This run uses the IHP SG13G2 PDK with a modified .lib file. The gates' delay, capacitance and power values were changed, so the results differ from those of the original IHP SG13G2. The other PDK files (.lef, .gds, wire RC) are unchanged.

$ cat src/rtl/mem_pkg.sv
// -----------------------------------------------------------------------------
// mem_pkg
// Shared definitions for the memory-access stage:
//   - RV32I load/store func3 encodings
//   - FSM state type (IDLE, WAIT)
//   - write-back bundle carried to the WB stage
//   - helpers for alignment checking, byte-enable generation and store-lane
//     replication
// No ports (package).
// -----------------------------------------------------------------------------
package mem_pkg;

  localparam logic [2:0] F3_B  = 3'd0;
  localparam logic [2:0] F3_H  = 3'd1;
  localparam logic [2:0] F3_W  = 3'd2;
  localparam logic [2:0] F3_BU = 3'd4;
  localparam logic [2:0] F3_HU = 3'd5;

  typedef enum logic [0:0] {
    IDLE = 1'b0,
    WAIT = 1'b1
  } mem_state_t;

  typedef struct packed {
    logic        valid;
    logic [4:0]  rd;
    logic        reg_write;
    logic [31:0] data;
  } wb_bundle_t;

  // Size is encoded in func3[1:0]; the unsigned flag in func3[2] does not
  // affect alignment. The reserved size 3 is held to word alignment.
  function automatic logic is_aligned(input logic [1:0] size, input logic [1:0] lane);
    logic ok;
    case (size)
      2'd0:    ok = 1'b1;
      2'd1:    ok = (lane[0] == 1'b0);
      2'd2:    ok = (lane == 2'd0);
      default: ok = (lane == 2'd0);
    endcase
    return ok;
  endfunction

  // Byte enables for an access of the given size starting at the given lane.
  function automatic logic [3:0] lane_be(input logic [1:0] size, input logic [1:0] lane);
    logic [3:0] be;
    case (size)
      2'd0:    be = 4'b0001 << lane;
      2'd1:    be = 4'b0011 << lane;
      default: be = 4'b1111;
    endcase
    return be;
  endfunction

  // Store data replicated across all lanes so the enabled lanes carry it
  // regardless of the address offset.
  function automatic logic [31:0] store_wdata(input logic [1:0] size, input logic [31:0] data);
    logic [31:0] wd;
    case (size)
      2'd0:    wd = {4{data[7:0]}};
      2'd1:    wd = {2{data[15:0]}};
      default: wd = data;
    endcase
    return wd;
  endfunction

endpackage

$ cat src/rtl/mem_stage_if.sv
// -----------------------------------------------------------------------------
// mem_stage_if
// Data-memory request/acknowledge port between the memory stage (master) and
// the data memory (slave).
//   req    master->slave  access request, held until ack
//   we     master->slave  1 = store
//   addr   master->slave  word-aligned byte address (ADDR_W bits)
//   be     master->slave  byte enables
//   wdata  master->slave  lane-replicated store data
//   ack    slave->master  access complete
//   rdata  slave->master  read word, valid with ack
// -----------------------------------------------------------------------------
interface mem_stage_if #(
  parameter int ADDR_W = 32
);

  logic              req;
  logic              we;
  logic [ADDR_W-1:0] addr;
  logic [3:0]        be;
  logic [31:0]       wdata;
  logic              ack;
  logic [31:0]       rdata;

  modport master (
    output req, we, addr, be, wdata,
    input  ack, rdata
  );

  modport slave (
    input  req, we, addr, be, wdata,
    output ack, rdata
  );

endinterface

$ cat src/rtl/load_align.sv
// -----------------------------------------------------------------------------
// load_align
// Combinational load-data extraction: selects the addressed byte or halfword
// from the returned memory word and sign- or zero-extends it to 32 bits.
//   rdata  in   32  word returned by the data memory
//   lane   in   2   byte offset of the access within the word
//   func3  in   3   load width/sign (LB, LH, LW, LBU, LHU)
//   data   out  32  extended load result
// -----------------------------------------------------------------------------
module load_align
  import mem_pkg::*;
(
  input  logic [31:0] rdata,
  input  logic [1:0]  lane,
  input  logic [2:0]  func3,
  output logic [31:0] data
);

  logic [7:0]  byte_s;
  logic [15:0] half_s;

  // Lane selection followed by width/sign extension.
  always_comb begin
    byte_s = 8'h00;
    half_s = 16'h0000;
    data   = 32'h0000_0000;

    case (lane)
      2'd0:    byte_s = rdata[7:0];
      2'd1:    byte_s = rdata[15:8];
      2'd2:    byte_s = rdata[23:16];
      default: byte_s = rdata[31:24];
    endcase

    // Aligned halfwords only ever start at lane 0 or lane 2.
    if (lane[1]) begin
      half_s = rdata[31:16];
    end else begin
      half_s = rdata[15:0];
    end

    case (func3)
      F3_B:    data = {{24{byte_s[7]}}, byte_s};
      F3_H:    data = {{16{half_s[15]}}, half_s};
      F3_BU:   data = {24'h00_0000, byte_s};
      F3_HU:   data = {16'h0000, half_s};
      default: data = rdata;
    endcase
  end

endmodule

$ cat src/rtl/mem_stage.sv
// -----------------------------------------------------------------------------
// mem_stage
// RV32I memory-access stage downstream of the execute ALU. Non-memory bundles
// pass straight to write-back with one cycle of latency; loads and stores are
// issued on a req/ack data-memory port with byte-lane steering, load
// extension and misalignment detection. Upstream is stalled while an access
// is outstanding.
//
// Build option: MEM_TIMEOUT_EN -- when defined, an access that sees no ack
// within TIMEOUT_CYCLES WAIT cycles is aborted and reported through
// o_misaligned / o_bad_addr with no write-back.
//
// Ports:
//   i_clk, i_reset        clock (rising edge), synchronous active-high reset
//   i_valid .. i_func3    execute result bundle
//   o_stall               upstream must hold its bundle stable
//   dmem                  data-memory port (mem_stage_if.master)
//   o_wb_*                registered write-back bundle, o_wb_valid pulses once
//                         per retired bundle
//   o_misaligned          one-cycle fault pulse
//   o_bad_addr            faulting address, held until the next fault
// -----------------------------------------------------------------------------
module mem_stage
  import mem_pkg::*;
#(
  parameter int ADDR_W         = 32,
  parameter int TIMEOUT_CYCLES = 255
) (
  input  logic        i_clk,
  input  logic        i_reset,

  input  logic        i_valid,
  input  logic [31:0] i_alu_out,
  input  logic [31:0] i_store_data,
  input  logic [4:0]  i_rd,
  input  logic        i_reg_write,
  input  logic        i_mem_to_reg,
  input  logic        i_mem_read,
  input  logic        i_mem_write,
  input  logic [2:0]  i_func3,

  output logic        o_stall,

  mem_stage_if.master dmem,

  output logic        o_wb_valid,
  output logic [4:0]  o_wb_rd,
  output logic        o_wb_reg_write,
  output logic [31:0] o_wb_data,
  output logic        o_misaligned,
  output logic [31:0] o_bad_addr
);

  mem_state_t  state_r,      state_next_s;
  logic        req_r,        req_next_s;
  logic        we_r,         we_next_s;
  logic [31:0] addr_r,       addr_next_s;
  logic [3:0]  be_r,         be_next_s;
  logic [31:0] wdata_r,      wdata_next_s;
  logic [4:0]  rd_r,         rd_next_s;
  logic [2:0]  func3_r,      func3_next_s;
  logic        reg_write_r,  reg_write_next_s;
  logic        mem_to_reg_r, mem_to_reg_next_s;
  wb_bundle_t  wb_r,         wb_next_s;
  logic        misaligned_r, misaligned_next_s;
  logic [31:0] bad_addr_r,   bad_addr_next_s;
  logic        stall_s;

  logic        mem_op_s;
  logic        aligned_s;
  logic [31:0] load_data_s;

`ifdef MEM_TIMEOUT_EN
  localparam int CNT_W = (TIMEOUT_CYCLES > 255) ? 16 : 8;
  // Counter value seen during the last permitted WAIT cycle.
  localparam logic [CNT_W-1:0] TO_LAST = CNT_W'(TIMEOUT_CYCLES - 1);
  logic [CNT_W-1:0] cnt_r, cnt_next_s;
`else
  localparam int unused_timeout_cycles = TIMEOUT_CYCLES;
`endif

  assign mem_op_s  = i_valid & (i_mem_read | i_mem_write);
  assign aligned_s = is_aligned(i_func3[1:0], i_alu_out[1:0]);

  load_align u_load_align (
    .rdata (dmem.rdata),
    .lane  (addr_r[1:0]),
    .func3 (func3_r),
    .data  (load_data_s)
  );

  // Next-state, request latching, write-back and stall generation.
  always_comb begin
    state_next_s      = state_r;
    req_next_s        = req_r;
    we_next_s         = we_r;
    addr_next_s       = addr_r;
    be_next_s         = be_r;
    wdata_next_s      = wdata_r;
    rd_next_s         = rd_r;
    func3_next_s      = func3_r;
    reg_write_next_s  = reg_write_r;
    mem_to_reg_next_s = mem_to_reg_r;
    wb_next_s         = wb_r;
    wb_next_s.valid   = 1'b0;
    misaligned_next_s = 1'b0;
    bad_addr_next_s   = bad_addr_r;
    stall_s           = 1'b0;
`ifdef MEM_TIMEOUT_EN
    cnt_next_s        = cnt_r;
`endif

    case (state_r)
      IDLE: begin
        if (mem_op_s) begin
          if (aligned_s) begin
            stall_s           = 1'b1;
            state_next_s      = WAIT;
            req_next_s        = 1'b1;
            // Read+write together is handled as a store.
            we_next_s         = i_mem_write;
            addr_next_s       = i_alu_out;
            be_next_s         = lane_be(i_func3[1:0], i_alu_out[1:0]);
            rd_next_s         = i_rd;
            func3_next_s      = i_func3;
            reg_write_next_s  = i_reg_write;
            mem_to_reg_next_s = i_mem_to_reg;
            if (i_mem_write) begin
              wdata_next_s = store_wdata(i_func3[1:0], i_store_data);
            end else begin
              wdata_next_s = 32'h0000_0000;
            end
`ifdef MEM_TIMEOUT_EN
            cnt_next_s = '0;
`endif
          end else begin
            misaligned_next_s = 1'b1;
            bad_addr_next_s   = i_alu_out;
          end
        end else if (i_valid) begin
          wb_next_s.valid     = 1'b1;
          wb_next_s.rd        = i_rd;
          wb_next_s.reg_write = i_reg_write;
          wb_next_s.data      = i_alu_out;
        end else begin
          state_next_s = IDLE;
        end
      end

      WAIT: begin
        // Releasing the stall in the ack cycle lets upstream advance on the
        // same edge that retires this access.
        stall_s = ~dmem.ack;
        if (dmem.ack) begin
          state_next_s    = IDLE;
          req_next_s      = 1'b0;
          wb_next_s.valid = 1'b1;
          wb_next_s.rd    = rd_r;
          if (we_r) begin
            wb_next_s.reg_write = 1'b0;
            wb_next_s.data      = addr_r;
          end else begin
            wb_next_s.reg_write = reg_write_r;
            if (mem_to_reg_r) begin
              wb_next_s.data = load_data_s;
            end else begin
              wb_next_s.data = addr_r;
            end
          end
        end else begin
`ifdef MEM_TIMEOUT_EN
          if (cnt_r == TO_LAST) begin
            stall_s           = 1'b0;
            state_next_s      = IDLE;
            req_next_s        = 1'b0;
            misaligned_next_s = 1'b1;
            bad_addr_next_s   = addr_r;
          end else begin
            cnt_next_s = cnt_r + {{(CNT_W-1){1'b0}}, 1'b1};
          end
`else
          state_next_s = WAIT;
`endif
        end
      end

      default: begin
        state_next_s = IDLE;
        req_next_s   = 1'b0;
      end
    endcase
  end

  // State and datapath registers with synchronous reset.
  always_ff @(posedge i_clk) begin
    if (i_reset) begin
      state_r      <= IDLE;
      req_r        <= 1'b0;
      we_r         <= 1'b0;
      addr_r       <= 32'h0000_0000;
      be_r         <= 4'h0;
      wdata_r      <= 32'h0000_0000;
      rd_r         <= 5'd0;
      func3_r      <= 3'd0;
      reg_write_r  <= 1'b0;
      mem_to_reg_r <= 1'b0;
      wb_r         <= '0;
      misaligned_r <= 1'b0;
      bad_addr_r   <= 32'h0000_0000;
`ifdef MEM_TIMEOUT_EN
      cnt_r        <= '0;
`endif
    end else begin
      state_r      <= state_next_s;
      req_r        <= req_next_s;
      we_r         <= we_next_s;
      addr_r       <= addr_next_s;
      be_r         <= be_next_s;
      wdata_r      <= wdata_next_s;
      rd_r         <= rd_next_s;
      func3_r      <= func3_next_s;
      reg_write_r  <= reg_write_next_s;
      mem_to_reg_r <= mem_to_reg_next_s;
      wb_r         <= wb_next_s;
      misaligned_r <= misaligned_next_s;
      bad_addr_r   <= bad_addr_next_s;
`ifdef MEM_TIMEOUT_EN
      cnt_r        <= cnt_next_s;
`endif
    end
  end

  assign o_stall        = stall_s;
  assign dmem.req       = req_r;
  assign dmem.we        = we_r;
  assign dmem.addr      = {addr_r[ADDR_W-1:2], 2'b00};
  assign dmem.be        = be_r;
  assign dmem.wdata     = wdata_r;
  assign o_wb_valid     = wb_r.valid;
  assign o_wb_rd        = wb_r.rd;
  assign o_wb_reg_write = wb_r.reg_write;
  assign o_wb_data      = wb_r.data;
  assign o_misaligned   = misaligned_r;
  assign o_bad_addr     = bad_addr_r;

endmodule

$ cat src/flat_wrapper.sv
// flat-port wrapper written by rule: the top's interface ports become plain ports
module mem_stage_flat import mem_pkg::*;
#(
  parameter int ADDR_W         = 32,
  parameter int TIMEOUT_CYCLES = 255
)
  (i_clk, i_reset, i_valid, i_alu_out, i_store_data, i_rd, i_reg_write, i_mem_to_reg, i_mem_read, i_mem_write, i_func3, o_stall, o_wb_valid, o_wb_rd, o_wb_reg_write, o_wb_data, o_misaligned, o_bad_addr, dmem_req, dmem_we, dmem_addr, dmem_be, dmem_wdata, dmem_ack, dmem_rdata);
  mem_stage_if #(.ADDR_W(ADDR_W)) dmem_i ();
  input  logic i_clk;
  input  logic i_reset;
  input  logic i_valid;
  input  logic [31:0] i_alu_out;
  input  logic [31:0] i_store_data;
  input  logic [4:0] i_rd;
  input  logic i_reg_write;
  input  logic i_mem_to_reg;
  input  logic i_mem_read;
  input  logic i_mem_write;
  input  logic [2:0] i_func3;
  output logic o_stall;
  output logic o_wb_valid;
  output logic [4:0] o_wb_rd;
  output logic o_wb_reg_write;
  output logic [31:0] o_wb_data;
  output logic o_misaligned;
  output logic [31:0] o_bad_addr;
  output wire logic [$bits(dmem_i.req)-1:0] dmem_req;
  output wire logic [$bits(dmem_i.we)-1:0] dmem_we;
  output wire logic [$bits(dmem_i.addr)-1:0] dmem_addr;
  output wire logic [$bits(dmem_i.be)-1:0] dmem_be;
  output wire logic [$bits(dmem_i.wdata)-1:0] dmem_wdata;
  input wire logic [$bits(dmem_i.ack)-1:0] dmem_ack;
  input wire logic [$bits(dmem_i.rdata)-1:0] dmem_rdata;
  assign dmem_req = dmem_i.req;
  assign dmem_we = dmem_i.we;
  assign dmem_addr = dmem_i.addr;
  assign dmem_be = dmem_i.be;
  assign dmem_wdata = dmem_i.wdata;
  assign dmem_i.ack = dmem_ack;
  assign dmem_i.rdata = dmem_rdata;
  mem_stage #(.ADDR_W(ADDR_W), .TIMEOUT_CYCLES(TIMEOUT_CYCLES)) u_core (.i_clk(i_clk), .i_reset(i_reset), .i_valid(i_valid), .i_alu_out(i_alu_out), .i_store_data(i_store_data), .i_rd(i_rd), .i_reg_write(i_reg_write), .i_mem_to_reg(i_mem_to_reg), .i_mem_read(i_mem_read), .i_mem_write(i_mem_write), .i_func3(i_func3), .o_stall(o_stall), .dmem(dmem_i), .o_wb_valid(o_wb_valid), .o_wb_rd(o_wb_rd), .o_wb_reg_write(o_wb_reg_write), .o_wb_data(o_wb_data), .o_misaligned(o_misaligned), .o_bad_addr(o_bad_addr));
endmodule
$ cat config.mk
export PLATFORM = ihp-sg13g2
export DESIGN_NAME = mem_stage_flat
export DESIGN_NICKNAME = d
export VERILOG_FILES = /design/src/rtl/mem_pkg.sv /design/src/rtl/mem_stage_if.sv /design/src/rtl/load_align.sv /design/src/rtl/mem_stage.sv /design/src/flat_wrapper.sv
export SDC_FILE = /design/constraint.sdc
export NUM_CORES = 1
export LEC_CHECK = 0
export ABC_CLOCK_PERIOD_IN_PS = 3600
export BUFFER_PORTS_ARGS = -buffer_cell sg13g2_buf_2
export CORE_ASPECT_RATIO = 1.25
export CORE_MARGIN = 20
export CORE_UTILIZATION = 40
export DETAILED_ROUTE_END_ITERATION = 16
export LIB_FILES = /design/modified/sg13g2_stdcell_typ_1p20V_25C.lib
export PLACE_DENSITY_LB_ADDON = 0.2
export SLEW_MARGIN = 20
export SYNTH_ARGS = -nofsm -noshare
export SYNTH_HDL_FRONTEND = slang
export SYNTH_SLANG_ARGS = --single-unit
$ cat constraint.sdc
create_clock -name i_clk -period 3.6 [get_ports i_clk]
set_input_delay 0.72 -clock i_clk [delete_from_list [all_inputs] [get_ports i_clk]]
set_output_delay 0.72 -clock i_clk [all_outputs]
set_load 0.1 [all_outputs]
$ cat ihp-sg13g2_excerpts/config.mk
# Excerpt of ihp-sg13g2/config.mk
# The design's config.mk overrides what is set with ?=.
export DONT_USE_CELLS += \
sg13g2_lgcp_1 \
sg13g2_sighold \
sg13g2_slgcp_1 \
sg13g2_dfrbp_2
export IO_PLACER_V ?= Metal2
export IO_PLACER_H ?= Metal3
export MIN_ROUTING_LAYER    ?= Metal2
export MAX_ROUTING_LAYER    ?= Metal5
$ cat ihp-sg13g2_excerpts/tech.lef
# Excerpt of ihp-sg13g2/lef/sg13g2_tech.lef
LAYER Metal2
  TYPE ROUTING ;
  DIRECTION VERTICAL ;
  PITCH 0.48 ;
  WIDTH 0.20 ;
END Metal2
LAYER Metal3
  TYPE ROUTING ;
  DIRECTION HORIZONTAL ;
  PITCH 0.42 ;
  WIDTH 0.20 ;
END Metal3
LAYER Metal4
  TYPE ROUTING ;
  DIRECTION VERTICAL ;
  PITCH 0.48 ;
  WIDTH 0.20 ;
END Metal4
LAYER Metal5
  TYPE ROUTING ;
  DIRECTION HORIZONTAL ;
  PITCH 0.42 ;
  WIDTH 0.20 ;
END Metal5
# Excerpt of ihp-sg13g2/lef/sg13g2_stdcell.lef
SITE CoreSite
  CLASS CORE ;
  SIZE 0.48 BY 3.78 ;
END CoreSite
$ cat ihp-sg13g2_excerpts/setRC.tcl
# Excerpt of ihp-sg13g2/setRC.tcl
# Resistance in kohm and capacitance in pF, per um of wire. Final timing uses extracted values instead.
set_layer_rc -layer Metal2 -resistance 2.53519E-03 -capacitance 1.69121E-04
set_layer_rc -layer Metal3 -resistance 1.54329E-03 -capacitance 1.82832E-04
set_layer_rc -layer Metal4 -resistance 6.31424E-04 -capacitance 1.66454E-04
set_layer_rc -layer Metal5 -resistance 6.84051E-04 -capacitance 8.57431E-05
set_wire_rc -signal -resistance 2.07259E-03 -capacitance 1.73072E-04
set_wire_rc -clock -resistance 2.48603E-03 -capacitance 1.44812E-04
$ cat ihp-sg13g2_excerpts/modified/cells.lib
/* Modified .lib (not the original IHP SG13G2 values) */
/* An excerpt, not the whole library; the values are the modified ones that the flow read. Cells:
   for some kinds of gate, the type with the most total area after synthesis of run 1. It also
   covers part of the worst setup path after synthesis of run 1. Some of that path's arcs have their
   delay table, with only the index points near the path's slews and loads. Where several tables fit
   an arc's edges, the slowest sets its delay; tables that set no delay on this path are left out.
   Further tables are examples, with their first few index points only. Other cells, attributes and
   tables are omitted. */
/* /design/modified/sg13g2_stdcell_typ_1p20V_25C.lib (modified) */
library (sg13g2_stdcell_typ_1p20V_25C) {
  delay_model : table_lookup;
  capacitive_load_unit (1,pf);
  leakage_power_unit : "1pW";
  time_unit : "1ns";
  voltage_unit : "1V";
  nom_voltage : 1.2;
  power_lut_template (POWER_7x7ds1) {
    variable_1 : input_transition_time;
    variable_2 : total_output_net_capacitance;
  }
  lu_table_template (TIMING_DELAY_7x7ds1) {
    variable_1 : input_net_transition;
    variable_2 : total_output_net_capacitance;
  }
  power_lut_template (passive_POWER_7x1ds1) {
    variable_1 : input_transition_time;
  }
  cell (sg13g2_a21o_1) {
    area : 12.7008;
    pin (X) {
      direction : "output";
      function : "((A1*A2)+B1)";
      timing () {
        related_pin : "A2";
        timing_sense : positive_unate;
        timing_type : combinational;
        when : "!B1";
        cell_rise (TIMING_DELAY_7x7ds1) {
          index_1 ("0.0186, 0.0966, 0.174");
          index_2 ("0.001, 0.0234");
          values ( \
            "0.0863847, 0.158384", \
            "0.120269, 0.1927", \
            "0.145014, 0.218563" \
          );
        }
      }
    }
    pin (A1) {
      direction : "input";
      capacitance : 0.00274476;
    }
    pin (A2) {
      direction : "input";
      capacitance : 0.00283541;
    }
    pin (B1) {
      direction : "input";
      capacitance : 0.00265795;
    }
  }
  cell (sg13g2_a21oi_1) {
    area : 9.072;
    cell_leakage_power : 270.166;
    pin (Y) {
      direction : "output";
      function : "!((A1*A2)+B1)";
      internal_power () {
        related_pin : "B1";
        rise_power (POWER_7x7ds1) {
          index_1 ("0.0186, 0.0966, 0.174");
          index_2 ("0.001, 0.0234");
          values ( \
            "0.00167563, 0.00200996", \
            "0.00163122, 0.00182401", \
            "0.00174628, 0.00176681" \
          );
        }
      }
    }
    pin (A1) {
      direction : "input";
      capacitance : 0.00304406;
    }
    pin (A2) {
      direction : "input";
      capacitance : 0.00307998;
    }
    pin (B1) {
      direction : "input";
      capacitance : 0.00290707;
    }
  }
  cell (sg13g2_and2_1) {
    area : 9.072;
    cell_leakage_power : 262.835;
    pin (X) {
      direction : "output";
      function : "(A*B)";
      timing () {
        related_pin : "A";
        timing_sense : positive_unate;
        timing_type : combinational;
        cell_rise (TIMING_DELAY_7x7ds1) {
          index_1 ("0.0186, 0.0966");
          index_2 ("0.001, 0.0234, 0.039");
          values ( \
            "0.0590048, 0.120223, 0.159119", \
            "0.0876536, 0.149738, 0.188566" \
          );
        }
      }
    }
    pin (A) {
      direction : "input";
      capacitance : 0.00340703;
    }
    pin (B) {
      direction : "input";
      capacitance : 0.0033984;
    }
  }
  cell (sg13g2_buf_1) {
    area : 7.2576;
    cell_leakage_power : 179.817;
    pin (X) {
      direction : "output";
      function : "A";
    }
    pin (A) {
      direction : "input";
      capacitance : 0.00296504;
    }
  }
  cell (sg13g2_buf_2) {
    area : 9.072;
    pin (X) {
      direction : "output";
      function : "A";
      timing () {
        related_pin : "A";
        timing_sense : positive_unate;
        timing_type : combinational;
        cell_rise (TIMING_DELAY_7x7ds1) {
          index_1 ("0.0186, 0.0966");
          index_2 ("0.001, 0.0468");
          values ( \
            "0.0964375, 0.217067", \
            "0.160834, 0.283324" \
          );
        }
      }
    }
    pin (A) {
      direction : "input";
      capacitance : 0.00343123;
    }
  }
  cell (sg13g2_buf_8) {
    area : 23.5872;
    pin (X) {
      direction : "output";
      function : "A";
      timing () {
        related_pin : "A";
        timing_sense : positive_unate;
        timing_type : combinational;
        cell_rise (TIMING_DELAY_7x7ds1) {
          index_1 ("0.0186, 0.0966, 0.174");
          index_2 ("0.001, 0.1872, 0.312");
          values ( \
            "0.0960971, 0.221383, 0.296834", \
            "0.161127, 0.288435, 0.36363", \
            "0.203435, 0.33412, 0.409154" \
          );
        }
      }
    }
    pin (A) {
      direction : "input";
      capacitance : 0.0112212;
    }
  }
  cell (sg13g2_dfrbpq_1) {
    area : 48.9888;
    cell_leakage_power : 760.669;
    pin (Q) {
      direction : "output";
      function : "IQ";
      timing () {
        related_pin : "CLK";
        timing_sense : non_unate;
        timing_type : rising_edge;
        cell_rise (TIMING_DELAY_7x7ds1) {
          index_1 ("0.0186, 0.0966, 0.174");
          index_2 ("0.001, 0.0234");
          values ( \
            "0.17038, 0.241496", \
            "0.211332, 0.283075", \
            "0.239312, 0.310923" \
          );
        }
      }
    }
    pin (CLK) {
      direction : "input";
      capacitance : 0.00360058;
      internal_power () {
        rise_power (passive_POWER_7x1ds1) {
          index_1 ("0.0186, 0.0966");
          values ( \
            "0.0118201, 0.0114067" \
          );
        }
      }
    }
    pin (D) {
      direction : "input";
      capacitance : 0.00184551;
    }
    pin (RESET_B) {
      direction : "input";
      capacitance : 0.00661266;
    }
    ff (IQ,IQN) {
      clear : "RESET_B'";
      clocked_on : "CLK";
      next_state : "D";
    }
  }
  cell (sg13g2_inv_1) {
    area : 5.4432;
    cell_leakage_power : 139.237;
    pin (Y) {
      direction : "output";
      function : "!(A)";
      timing () {
        related_pin : "A";
        timing_sense : negative_unate;
        timing_type : combinational;
        cell_rise (TIMING_DELAY_7x7ds1) {
          index_1 ("0.0186, 0.0966");
          index_2 ("0.001, 0.0234, 0.039");
          values ( \
            "0.0228268, 0.0942356, 0.142232", \
            "0.0442151, 0.141391, 0.1913" \
          );
        }
      }
    }
    pin (A) {
      direction : "input";
      capacitance : 0.00321154;
    }
  }
  cell (sg13g2_mux4_1) {
    area : 38.1024;
    cell_leakage_power : 953.199;
    pin (X) {
      direction : "output";
      function : "(A0*(!S0*!S1))+(A1*(S0*!S1))+(A2*(!S0*S1))+(A3*(S0*S1))";
      timing () {
        related_pin : "A0";
        timing_sense : positive_unate;
        timing_type : combinational;
        cell_rise (TIMING_DELAY_7x7ds1) {
          index_1 ("0.0186, 0.0966, 0.174");
          index_2 ("0.001, 0.0234");
          values ( \
            "0.129243, 0.204145", \
            "0.160219, 0.235247", \
            "0.186123, 0.262042" \
          );
        }
      }
    }
    pin (A0) {
      direction : "input";
      capacitance : 0.00353365;
    }
    pin (A1) {
      direction : "input";
      capacitance : 0.00350487;
    }
    pin (A2) {
      direction : "input";
      capacitance : 0.00353193;
    }
    pin (A3) {
      direction : "input";
      capacitance : 0.00361037;
    }
    pin (S0) {
      direction : "input";
      capacitance : 0.010476;
    }
    pin (S1) {
      direction : "input";
      capacitance : 0.00637292;
    }
  }
  cell (sg13g2_nand2_1) {
    area : 7.2576;
    cell_leakage_power : 111.306;
    pin (Y) {
      direction : "output";
      function : "!(A*B)";
      timing () {
        related_pin : "B";
        timing_sense : negative_unate;
        timing_type : combinational;
        cell_fall (TIMING_DELAY_7x7ds1) {
          index_1 ("0.0186, 0.0966, 0.174");
          index_2 ("0.001, 0.0234");
          values ( \
            "0.0427743, 0.156373", \
            "0.0728272, 0.201373", \
            "0.0902449, 0.239558" \
          );
        }
      }
      internal_power () {
        related_pin : "B";
        rise_power (POWER_7x7ds1) {
          index_1 ("0.0186, 0.0966, 0.174");
          index_2 ("0.001, 0.0234");
          values ( \
            "0.00234014, 0.00251714", \
            "0.00215713, 0.00235383", \
            "0.0022967, 0.00227985" \
          );
        }
      }
    }
    pin (A) {
      direction : "input";
      capacitance : 0.00398258;
    }
    pin (B) {
      direction : "input";
      capacitance : 0.00410981;
    }
  }
  cell (sg13g2_nor2b_1) {
    area : 9.072;
    cell_leakage_power : 181.059;
    pin (Y) {
      direction : "output";
      function : "!(A+!B_N)";
      timing () {
        related_pin : "A";
        timing_sense : negative_unate;
        timing_type : combinational;
        cell_rise (TIMING_DELAY_7x7ds1) {
          index_1 ("0.0186, 0.0966");
          index_2 ("0.001, 0.0234");
          values ( \
            "0.0392074, 0.186578", \
            "0.0646621, 0.22573" \
          );
        }
      }
    }
    pin (A) {
      direction : "input";
      capacitance : 0.00362512;
    }
    pin (B_N) {
      direction : "input";
      capacitance : 0.00280975;
    }
  }
  cell (sg13g2_o21ai_1) {
    area : 9.072;
    cell_leakage_power : 344.461;
    pin (Y) {
      direction : "output";
      function : "!((A1+A2)*B1)";
      timing () {
        related_pin : "B1";
        timing_sense : negative_unate;
        timing_type : combinational;
        when : "(!A1 * A2)";
        cell_fall (TIMING_DELAY_7x7ds1) {
          index_1 ("0.0186, 0.0966, 0.174, 0.3294");
          index_2 ("0.0648, 0.108, 0.18");
          values ( \
            "0.45562, 0.729241, 1.18499", \
            "0.51813, 0.792019, 1.24856", \
            "0.579701, 0.853533, 1.30963", \
            "0.693966, 0.975508, 1.43203" \
          );
        }
      }
    }
    pin (A1) {
      direction : "input";
      capacitance : 0.00445045;
    }
    pin (A2) {
      direction : "input";
      capacitance : 0.00440959;
    }
    pin (B1) {
      direction : "input";
      capacitance : 0.00423671;
    }
  }
  cell (sg13g2_or2_1) {
    area : 9.072;
    cell_leakage_power : 145.917;
    pin (X) {
      direction : "output";
      function : "(A+B)";
      timing () {
        related_pin : "A";
        timing_sense : positive_unate;
        timing_type : combinational;
        cell_rise (TIMING_DELAY_7x7ds1) {
          index_1 ("0.0186, 0.0966, 0.174");
          index_2 ("0.001, 0.0234");
          values ( \
            "0.06764, 0.146809", \
            "0.112236, 0.192034", \
            "0.140996, 0.221837" \
          );
        }
      }
    }
    pin (A) {
      direction : "input";
      capacitance : 0.0025675;
    }
    pin (B) {
      direction : "input";
      capacitance : 0.002389;
    }
  }
  cell (sg13g2_tiehi) {
    area : 7.2576;
    cell_leakage_power : 157.94;
    pin (L_HI) {
      direction : "output";
      function : "1";
    }
  }
}
Results with the modified .lib:
# Word-level counts from Yosys, hierarchy flattened
# Cells that the tools add are included.
# totals
ff_bits	153
out_inout_bits	143
# classes
eq_ne	11
bitwise_logic	7
reduce_logical	9
n_mux	23
shifts	2
# op_table
op	n
case mux 32 bit (4 select lines)	1
2-to-1 mux 39 bit	3
case mux 39 bit (2 select lines)	1
2-to-1 mux 32 bit	2
case mux 32 bit (2 select lines)	1
2-to-1 mux 33 bit	1
case mux 8 bit (3 select lines)	1
2-to-1 mux 16 bit	1
AND reduction 3 bit	4
case mux 1 bit (2 select lines)	4
case mux 4 bit (2 select lines)	1
2-to-1 mux 1 bit	7
== test 3 bit (second input constant)	2
logical NOT 2 bit	3
inequality test 2 bit (second input constant)	3
NOT 1 bit	5
== test 2 x 1 -> 1 bit (second input constant)	2
inequality test 2 x 1 -> 1 bit (second input constant)	2
<< shifter 1 x 2 -> 4 bit (first input constant)	1
<< shifter 2 x 2 -> 4 bit (first input constant)	1
== test 3 x 1 -> 1 bit (second input constant)	1
logical NOT 3 bit	1
OR reduction 3 bit	1
== test 2 bit (second input constant)	1
other kinds (2)	2

# Longest topological paths before layout
# Gate-level depths: netlist of run 1.
# logic_depth
word_depth	7
mapped_depth	8
mapped_depth_nobuf	5

# Cells and area by module
# A second synthesis of run 1 with hierarchy kept.
# hier_totals
hier_cells	940
hier_area_um2	15139.0
# by_module_without_submodules
mod	cells_per_inst	n_inst	area_per_inst_um2	seq_area_each_um2
mem_stage	804	1	13791.6	7495.3
load_align	136	1	1347.4	0.0

# Least setup slack after synthesis of run 1
# No wires, ideal clock.
# synth_path
path_type	input to output
start	input i_alu_out[0]
end	output o_stall
path_stages	6
setup_slack_ps	729
arrival_time_ps	2151
n_path_buf	2
path_cell_list	buf_8 -> a21o_1 -> nand2_1 -> nand2_1 -> buf_2 -> o21ai_1
# synth_between
elab_chain_cells	5
word_cells_on_any_way	6
# synth_rtl
item	line	source
from (decl)	flat_wrapper.sv:12	input logic [31:0] i_alu_out;
logical NOT 2 bit / NOT 1 bit (equally long branches)	mem_pkg.sv:38, mem_pkg.sv:39, mem_pkg.sv:37	
case mux 1 bit (2 select lines) *	mem_pkg.sv:35	case (size)
2-to-1 mux 1 bit *	mem_stage.sv:116	if (aligned_s) begin
2-to-1 mux 1 bit *	mem_stage.sv:115	if (mem_op_s) begin
case mux 1 bit (2 select lines) *	mem_stage.sv:113	case (state_r)
to (decl)	flat_wrapper.sv:20	output logic o_stall;
# Mark *: on every way between the ends. The rest lies on a longest branch, timed or not.

# Worst setup path in the final report of run 1
# layout_path
start	register u_core.state_r
end	output o_stall
# layout_between
elab_chain_cells	2
# layout_rtl
item	line	source
from (decl)	mem_stage.sv:54	mem_state_t state_r, state_next_s;
from (signal assigned)	mem_stage.sv:214	state_r <= state_next_s;
NOT 1 bit	mem_stage.sv:113	
case mux 1 bit (2 select lines) *	mem_stage.sv:113	
# Marked as above.

# Use of the excerpt's cells after synthesis of run 1
# synth_cell_usage
cell_type	n	area_um2
dfrbpq_1	153	7495.3
nand2_1	230	1669.2
a21oi_1	145	1315.4
o21ai_1	98	889.1
a21o_1	62	787.4
buf_1	78	566.1
buf_2	24	217.7
nor2b_1	21	190.5
inv_1	23	125.2
and2_1	12	108.9
buf_8	4	94.3
mux4_1	2	76.2
or2_1	4	36.3
tiehi	1	7.3
other types (12)	93	977.3
total	950	14556.3

# Cell delays on the worst setup path before layout of run 1
# No wires, ideal clock.
# synth_launch
path_type	input to output
input_arrival_ns	0.7200
# synth_arcs
cell_type	pins	edge_in_out	in_slew_ns	fanout	load_cap_pF	cell_delay_ns	t_out_ns
buf_8	A to X	rise to rise	0.0000	10	0.0363	0.1042	0.8242
a21o_1	A2 to X	rise to rise	0.0526	3	0.0120	0.1368	0.9610
nand2_1	B to Y	rise to fall	0.0645	3	0.0098	0.1086	1.0696
nand2_1	B to Y	fall to rise	0.0901	1	0.0035	0.0719	1.1415
buf_2	A to X	rise to rise	0.0512	9	0.0354	0.2146	1.3560
o21ai_1	B1 to Y	rise to fall	0.1418	2	0.1028	0.7948	2.1508
# synth_path_end
arrival_time_ns	2.1508
t_required_ns	2.8800
setup_slack_ns	0.7292

Results with the modified .lib:
==> flow_summary.yaml, run 1 <==
status:
  status: "finished with violations"
  violations: "max-fanout violations"
critical_path:
  critPathKind: "flip-flop to output port"
  cp-start-kind: "flip-flop"
  cp.required_ps: 2880
  r2r_cells: 5
  end_kind: "output port"
  cp_data_arrival_time_ps: 2300
  crit_fanout: 5
  r2r-end: "u_core.dmem.wdata[28]$_SDFFE_PP0P_"
  r2r_start: "u_core.state_r$_SDFF_PP0_"
  regToRegSetupSlack_ps: 1360
drt:
  wl_per_cell_um: 29.0
  vias: 7868
  first_pass_iters: 5
  first_iter_violations: 439
  routed_wl_um: 40900
  drc: 0
  detail-route-antenna-nets: 0
  avgViaCountPerCell: 5.58
timing:
  timing.hold.ws_ps: 167
  hold_viol_final: 0
  setup_viol: 0
  rsz0062_at_grt: "false"
  fmax_mhz: 332
  finalCritPeriodShare: 0.838
  skew_ps: 9.92
  max_slew.worst_pin.slew_ps: 561
  setup-tns-final_ps: 0
  relSlewSlack: 0.776
  final-max-slew-violation-count: 0
  min_period_ps: 3020
  finalWorstSetupSlack_ps: 585
  drv_fanout: 1
power_and_ir_drop:
  p_per_area_mw_per_mm2: 275
  p_leak_uw: 2.74
  combPwrFrac: 0.114
  sequentialPowerShare: 0.482
  p_int_uw: 4120
  p_sw_frac: 0.230
  vdd_ir_drop_max_uv: 4980
  p_clk_frac: 0.404
  power_switching_uw: 1230
synthesis:
  ys_types: 26
  synth.avg_cell_area_um2: 15.3
  mappedNetlistArea_mm2: 0.0146
  synth_cells: 950
  ys_ff_latch: 153
  ys_warn_count: 1
  yosysSeqAreaShare: 0.515
  ys.flop_type: "dfrbpq_1"
global_routing:
  antenna_found_initial: 0
  grt_max_degree: 17
  grt_pass1_vias: 7966
  grt_pass1_wl_um: 60300
  grt_overflow: 0
  grt.total_usage: 0.101
placement:
  io_buffers: 252
  dp_worst_setup_slack_ps: 589
  dp_cells: 1353
  routabilityCongestion: 0.577
  dp_hpwl_um: 33400
min_path:
  worstHoldPathCells: 3
  min_from: "i_func3[2]"
  hold_class: "input port to flip-flop"
  min_to: "u_core.func3_r[2]$_SDFFE_PP0P_"
floorplanning:
  rows: 55
  core-area_mm2: 0.0354
  die_area_mm2: 0.0533
  nWellTaps: 0
  initial_core_util: 0.411
  die_y_um: 253
  fp.dieW_um: 211
  ioPinCount: 255
cts:
  cts.sinks: 153
  hold_buffers: 0
  cts_max_level: 5
  cts_inserted_buffers: 49
  root_buffer: "buf_8"
  clk_latency_ps: 800
  clkSlewWorstSetupHoldPaths_ps: 50
  cts_tree: "done"
  cts.path.max_buffers: 3
  cts_resized: 0
  cts_setup_buffers: 0
layout:
  n_antenna_cell: 0
  nNetsFinal: 1516
  drive_above_1_share: 0.224
  post-route-util: 0.548
  area_growth_pct: 33.4
  finalNonFillerCells: 1409
flow_run:
  cap_violations: 0
-- how the worst max path moves through the flow --
| stage | startpoint | end | slack [ps] | depth (start not counted) |
|---|---|---|---|---|
| after floorplan | i_alu_out[0] | o_stall | 730 | 6 |
| after global placement | i_alu_out[1] | u_core.addr_r[13]$_SDFFE_PP0P_ | 750 | 7 |
| after detailed placement | i_alu_out[1] | u_core.dmem.wdata[28]$_SDFFE_PP0P_ | 590 | 6 |
| after CTS | u_core.state_r$_SDFF_PP0_ | o_stall | 550 | 5 |
| after global routing | u_core.state_r$_SDFF_PP0_ | o_stall | 410 | 5 |
| final | u_core.state_r$_SDFF_PP0_ | o_stall | 580 | 5 |
-- layout by cell type (no fill, tap or decap), drive strengths merged --
master  count
a22oi      17
dfrbpq    153
and3        2
nor3        2
tielo       2
a21oi     145
nand2b     15
o21ai      98
a21o       62
a221oi     18
nand2     230
nand3      16
and2       12
nor4        1
nand3b      2
tiehi     153
nor2b      21
buf       415
mux4        2
or2         4
inv        23
nor2       16
-- area by class of cell --
cell class	instances	area, um2
sequential	153	7500
multi-input combinational	663	6000
inverter	23	125
clock buffer	56	1570
tie	155	1120
fill	2059	16000
timing repair buffer	359	3100
-- stage by stage --
step	power [uW]	area, um2
floorplan	3040	15700
finish	5350	19400
CTS	5360	19400
global route	5490	19400
global placement	3220	17800
detailed placement	3230	17800
-- critical path, stage by stage (launching register included) --
cell and delay [ps]:
dfrbpq_1 260, nand2b_1 170, nor2_1 190, nand2_1 230, o21ai_1 160, buf_2 490
-- metal layers --
layer   routed length [um]  track usage  vias up
Metal3               18100        0.158      195
Metal5                  12            0        -
Metal4                1610      0.00205        4
Metal1                   -            -     4089
Metal2               21100        0.254     3580
-- cells by family (layout without fill, tap and decap cells) --
group / Yosys count / count (layout) / share of synthesized area
other cells: 2 / 155 / 0.000997
compound gates: 340 / 340 / 0.236
buf+inv: 132 / 438 / 0.0719
flops: 153 / 153 / 0.515
simple gates: 321 / 321 / 0.171
mux: 2 / 2 / 0.00524
-- flip-flops by register name (all words and copies together), names as in the netlist, 3 cells and up --
name	cells
u_core.addr_r	32
u_core.dmem.be	4
u_core.dmem.wdata	32
u_core.func3_r	3
u_core.o_bad_addr	32
u_core.o_wb_data	32
u_core.o_wb_rd	5
u_core.rd_r	5
-- synthesized netlist by cell type (15+ instances only) --
library cell    n  area share
buf_2          24       0.015
a22oi_1        17       0.013
inv_1          23      0.0086
o21ai_1        98       0.061
nand2b_1       15      0.0093
dfrbpq_1      153        0.51
a21oi_1       145       0.090
nand2_1       230        0.11
a21o_1         62       0.054
buf_1          78       0.039
nor2b_1        21       0.013
a221oi_1       18       0.018
nor2_1         15      0.0075
nand3_1        16       0.010
-- power by group through the flow --
stage          logic [uW]  registers [uW]  clock network [uW]
6_report              609            2580                2160
5_1_grt               652            2580                2260
4_1_cts               609            2580                2180
3_5_place_dp          607            2620                   0
3_3_place_gp          604            2620                   0
2_1_floorplan         264            2780                   0
(Power assumes the default switching activity.)
==> run 2, diff against run 1 <==
ABC_CLOCK_PERIOD_IN_PS = 2730   (was 3600)
clock period = 2.73 ns   (was 3.6 ns; I/O delays follow)
Results with the modified .lib:
==> flow_summary.yaml, run 2 (synthesis results as in run 1) <==
global_routing:
  antenna_found_initial: 0
  grt_overflow: 0
  grt_pass1_vias: 8251
  grt_max_degree: 17
  grt.total_usage: 0.103
  grt_pass1_wl_um: 61500
flow_run:
  cap_violations: 0
timing:
  finalWorstSetupSlack_ps: 136
  drv_fanout: 1
  setup_viol: 0
  finalCritPeriodShare: 0.950
  final-max-slew-violation-count: 0
  max_slew.worst_pin.slew_ps: 565
  fmax_mhz: 385
  min_period_ps: 2590
  hold_viol_final: 0
  relSlewSlack: 0.774
  skew_ps: 18.0
power_and_ir_drop:
  power_switching_uw: 1640
  p_leak_uw: 2.64
  power.total_uw: 7100
  sequentialPowerShare: 0.479
  p_sw_frac: 0.231
  vdd_ir_drop_max_uv: 23600
  p_clk_frac: 0.402
  p_per_area_mw_per_mm2: 354
  p_int_uw: 5460
  combPwrFrac: 0.119
floorplanning:
  die_area_mm2: 0.0533
  die_y_um: 253
  core-area_mm2: 0.0354
  nWellTaps: 0
  rows: 55
  initial_core_util: 0.411
  fp.dieW_um: 211
  ioPinCount: 255
critical_path:
  r2r_start: "u_core.state_r$_SDFF_PP0_"
  regToRegSetupSlack_ps: 630
  slowest_delay_ps: 330
  r2r_cells: 7
  cp_data_arrival_time_ps: 2050
  cp_slowest_cell: "buf_8"
  critPathKind: "flip-flop to output port"
  cp-start-kind: "flip-flop"
  path_cells: "nand2b_2 > nor2_2 > nand2_1 > o21ai_1 > buf_8"
  crit_fanout: 5
  cp.required_ps: 2180
  r2r-end: "u_core.dmem.wdata[11]$_SDFFE_PP0P_"
  end_kind: "output port"
drt:
  detail-route-antenna-nets: 0
  avgViaCountPerCell: 5.52
  drc: 0
  routed_wl_um: 41500
  vias: 7984
  wl_per_cell_um: 28.7
  first_iter_violations: 414
  first_pass_iters: 5
cts:
  cts_setup_buffers: 0
  cts.path.max_buffers: 3
  root_buffer: "buf_8"
  cts_tree: "done"
  cts.sinks: 153
  cts_inserted_buffers: 49
  clkSlewWorstSetupHoldPaths_ps: 50
  cts_max_level: 5
  clk_latency_ps: 810
layout:
  drive_above_1_share: 0.230
  post-route-util: 0.566
  fillers: 2039
  area_growth_pct: 37.6
  nNetsFinal: 1553
  finalInstanceArea_mm2: 0.0200
  n_antenna_cell: 0
  layout_commonest_cell: "buf_2"
  layout_common_cells: "buf_2, nand2_1, dfrbpq_1, tiehi, a21oi_1"
placement:
  dp_worst_setup_slack_ps: 153
  dp_hpwl_um: 33700
  placed_area_mm2: 0.0180
  io_buffers: 252
  routabilityCongestion: 0.577
status:
  status: "finished with violations"
  violations: "max-fanout violations"
min_path:
  worstHoldPathCells: 3
  min_to: "u_core.func3_r[2]$_SDFFE_PP0P_"
  hold_class: "input port to flip-flop"
  min_from: "i_func3[2]"
## run 2: power by group through the flow
stage,combinational [uW],sequential [uW],clock [uW]
detailed placement,810,3450,0
CTS,832,3400,2880
floorplan,348,3660,0
global placement,805,3450,0
finish,842,3400,2860
global route,899,3410,3000
## run 2: final cells by class
cell class	count	area (um2)	share of cell area
Sequential cell	153	7500	0.374
Timing Repair Buffer	396	3710	0.185
Tie cell	155	1120	0.0561
Multi-Input combinational cell	663	6010	0.300
Inverter	23	125	0.00625
Clock buffer	56	1570	0.0782
## run 2: timing repair
item,4_1_cts,5_1_grt
endpoints found under the hold margin,31,8
hold buffers,21,7
endpoints found under the setup margin,1,1
gates resized for setup,1,3
## run 2: critical path: cells and delay by family, from the launching register on
| kind | cells | cell delay [ps] |
|---|---|---|
| AO/OA/AOI/OAI | 1 | 190 |
| buffers and inverters | 1 | 330 |
| flip-flops | 1 | 250 |
| AND/OR/NAND/NOR | 3 | 470 |
## run 2: stage by stage
stage | hold slack [ps] | setup TNS, ps | cells
floorplan | 314 | 0 | 1103
global placement | 325 | 0 | 1362
detailed placement | 333 | 0 | 1362
CTS | 0.187 | 0 | 1439
global route | 2.33 | -17.2 | 1446
finish | 20.8 | 0 | 1446
## run 2: worst max path at each step
stage                                    startpoint                                  to  slack [ps]  depth (start not counted)
final                     u_core.state_r$_SDFF_PP0_                             o_stall         140                          5
after global routing      u_core.state_r$_SDFF_PP0_                             o_stall         -20                          5
after CTS                 u_core.state_r$_SDFF_PP0_                             o_stall          20                          5
after detailed placement               i_alu_out[0]  u_core.dmem.wdata[11]$_SDFFE_PP0P_         150                          8
after global placement                 i_alu_out[0]  u_core.dmem.wdata[11]$_SDFFE_PP0P_         250                          8
after floorplan                        i_alu_out[0]                             o_stall         210                          6
## run 2: routing by layer
metal	vias up	wire [um]	GRT usage	share of wire
Metal4	2	1240	0.00148	0.030
Metal2	3641	21600	0.257	0.52
Metal5	-	6	0	0.00014
Metal1	4154	-	-	-
Metal3	187	18600	0.162	0.45
==> run 3, diff against run 2 <==
CELL_PAD_IN_SITES_DETAIL_PLACEMENT = 1   (was default)
CELL_PAD_IN_SITES_GLOBAL_PLACEMENT = 2   (was default)
CORE_MARGIN = default   (was 20)
CORE_UTILIZATION = 30   (was 40)
Results with the modified .lib:
==> flow_summary.yaml, run 3 (synthesis results as in run 1) <==
timing:
  hold_viol_final: 0
  relSlewSlack: 0.772
  skew_ps: 10.2
  drv_fanout: 1
  setup_viol: 0
  setup-tns-final_ps: 0
  finalCritPeriodShare: 0.936
  min_period_ps: 2560
  max_slew.worst_pin.slew_ps: 571
  timing.hold.ws_ps: 37.5
  fmax_mhz: 391
  rsz0062_at_grt: "false"
  finalWorstSetupSlack_ps: 174
  final-max-slew-violation-count: 0
cts:
  cts_inserted_buffers: 49
  cts_max_level: 5
  clk_latency_ps: 810
  cts.path.max_buffers: 3
  cts_tree: "done"
  root_buffer: "buf_8"
  cts.sinks: 153
  clkSlewWorstSetupHoldPaths_ps: 50
global_routing:
  grt_pass1_vias: 8632
  grt.total_usage: 0.0914
  antenna_found_initial: 0
  grt_max_degree: 17
  grt_pass1_wl_um: 66700
  grt_overflow: 0
power_and_ir_drop:
  p_per_area_mw_per_mm2: 354
  vdd_ir_drop_max_uv: 14100
  p_leak_uw: 4.35
  power.total_uw: 7130
floorplanning:
  initial_core_util: 0.307
  ioPinCount: 255
  die_area_mm2: 0.0653
  core-area_mm2: 0.0475
  nWellTaps: 0
  die_y_um: 281
  fp.dieW_um: 232
  rows: 64
status:
  status: "finished with violations"
  violations: "max-fanout violations"
critical_path:
  cp.required_ps: 2180
  cp-start-kind: "flip-flop"
  critPathKind: "flip-flop to output port"
  crit_start: "u_core.state_r$_SDFF_PP0_"
  regToRegSetupSlack_ps: 700
  r2r-end: "u_core.o_wb_data[4]$_SDFFE_PP0P_"
  cp_data_arrival_time_ps: 2010
  end_kind: "output port"
  crit_fanout: 5
  r2r_cells: 6
  critPathCapture: "o_stall"
  r2r_start: "u_core.addr_r[1]$_SDFFE_PP0P_"
placement:
  io_buffers: 252
  dp_hpwl_um: 37100
  dp_worst_setup_slack_ps: 202
  routabilityCongestion: 0.532
drt:
  routed_wl_um: 45500
  drc: 0
  first_pass_iters: 4
  wl_per_cell_um: 31.2
  avgViaCountPerCell: 5.40
  vias: 7878
  detail-route-antenna-nets: 0
  first_iter_violations: 364
layout:
  nNetsFinal: 1565
  area_growth_pct: 38.4
  drive_above_1_share: 0.226
  layout_commonest_cell: "buf_2"
  post-route-util: 0.424
  layout_common_cells: "buf_2, nand2_1, dfrbpq_1, tiehi, a21oi_1"
  n_antenna_cell: 0
flow_run:
  cap_violations: 0
min_path:
  hold_class: "input port to flip-flop"
[run 3: stage by stage]
step	cells	area (um2)
after floorplan	1103	15700
after global placement	1366	18000
after detailed placement	1366	18000
after CTS	1455	20100
after global routing	1458	20100
final	1458	20100
[run 3: cell type report]
cell class | instances | area [um2]
Clock buffer | 56 | 1570
Fill cell | 3397 | 27300
Multi-Input combinational cell | 663 | 6010
Timing Repair Buffer | 408 | 3820
Sequential cell | 153 | 7500
Inverter | 23 | 125
Tie cell | 155 | 1120
[run 3: worst max-delay path: stages (launching register included)]
cell and delay [ps]:
dfrbpq_1 260, nand2b_2 190, nor2_2 100, nand2_1 110
o21ai_1 190, buf_8 340
[run 3: where the power goes]
part	internal [uW]	total, uW	switching [uW]
clock	1880	2870	986
combinational	224	853	629
sequential	3360	3400	48.1
[run 3: repair_timing]
| item | in CTS | in global routing |
|---|---|---|
| pin swaps | 0 | 1 |
| setup endpoints to repair | 1 | 1 |
| hold endpoints to repair | 56 | 3 |
| setup buffers | 0 | 1 |
| resized for setup | 3 | 1 |
| hold buffers | 33 | 2 |
[run 3: per-layer routing]
layer / up-vias / GRT usage / routed length [um]
Metal1: 4192 / - / -
Metal5: - / 0 / 0
Metal3: 100 / 0.142 / 19900
Metal2: 3586 / 0.232 / 24700
Metal4: 0 / 0.0000661 / 929
[run 3: worst min path at each step]
stage                     cells after the start                         startpoint                            endpoint  slack, ps
after global routing                          3                      i_alu_out[27]  u_core.o_bad_addr[27]$_SDFFE_PP0P_          4
after detailed placement                      2  u_core.o_bad_addr[0]$_SDFFE_PP0P_   u_core.o_bad_addr[0]$_SDFFE_PP0P_        330
final                                         3                      i_alu_out[27]  u_core.o_bad_addr[27]$_SDFFE_PP0P_         40
after floorplan                               2    u_core.reg_write_r$_SDFFE_PP0P_     u_core.reg_write_r$_SDFFE_PP0P_        310
after global placement                        2        u_core.rd_r[0]$_SDFFE_PP0P_         u_core.rd_r[0]$_SDFFE_PP0P_        330
after CTS                                     3                      i_alu_out[27]  u_core.o_bad_addr[27]$_SDFFE_PP0P_          1
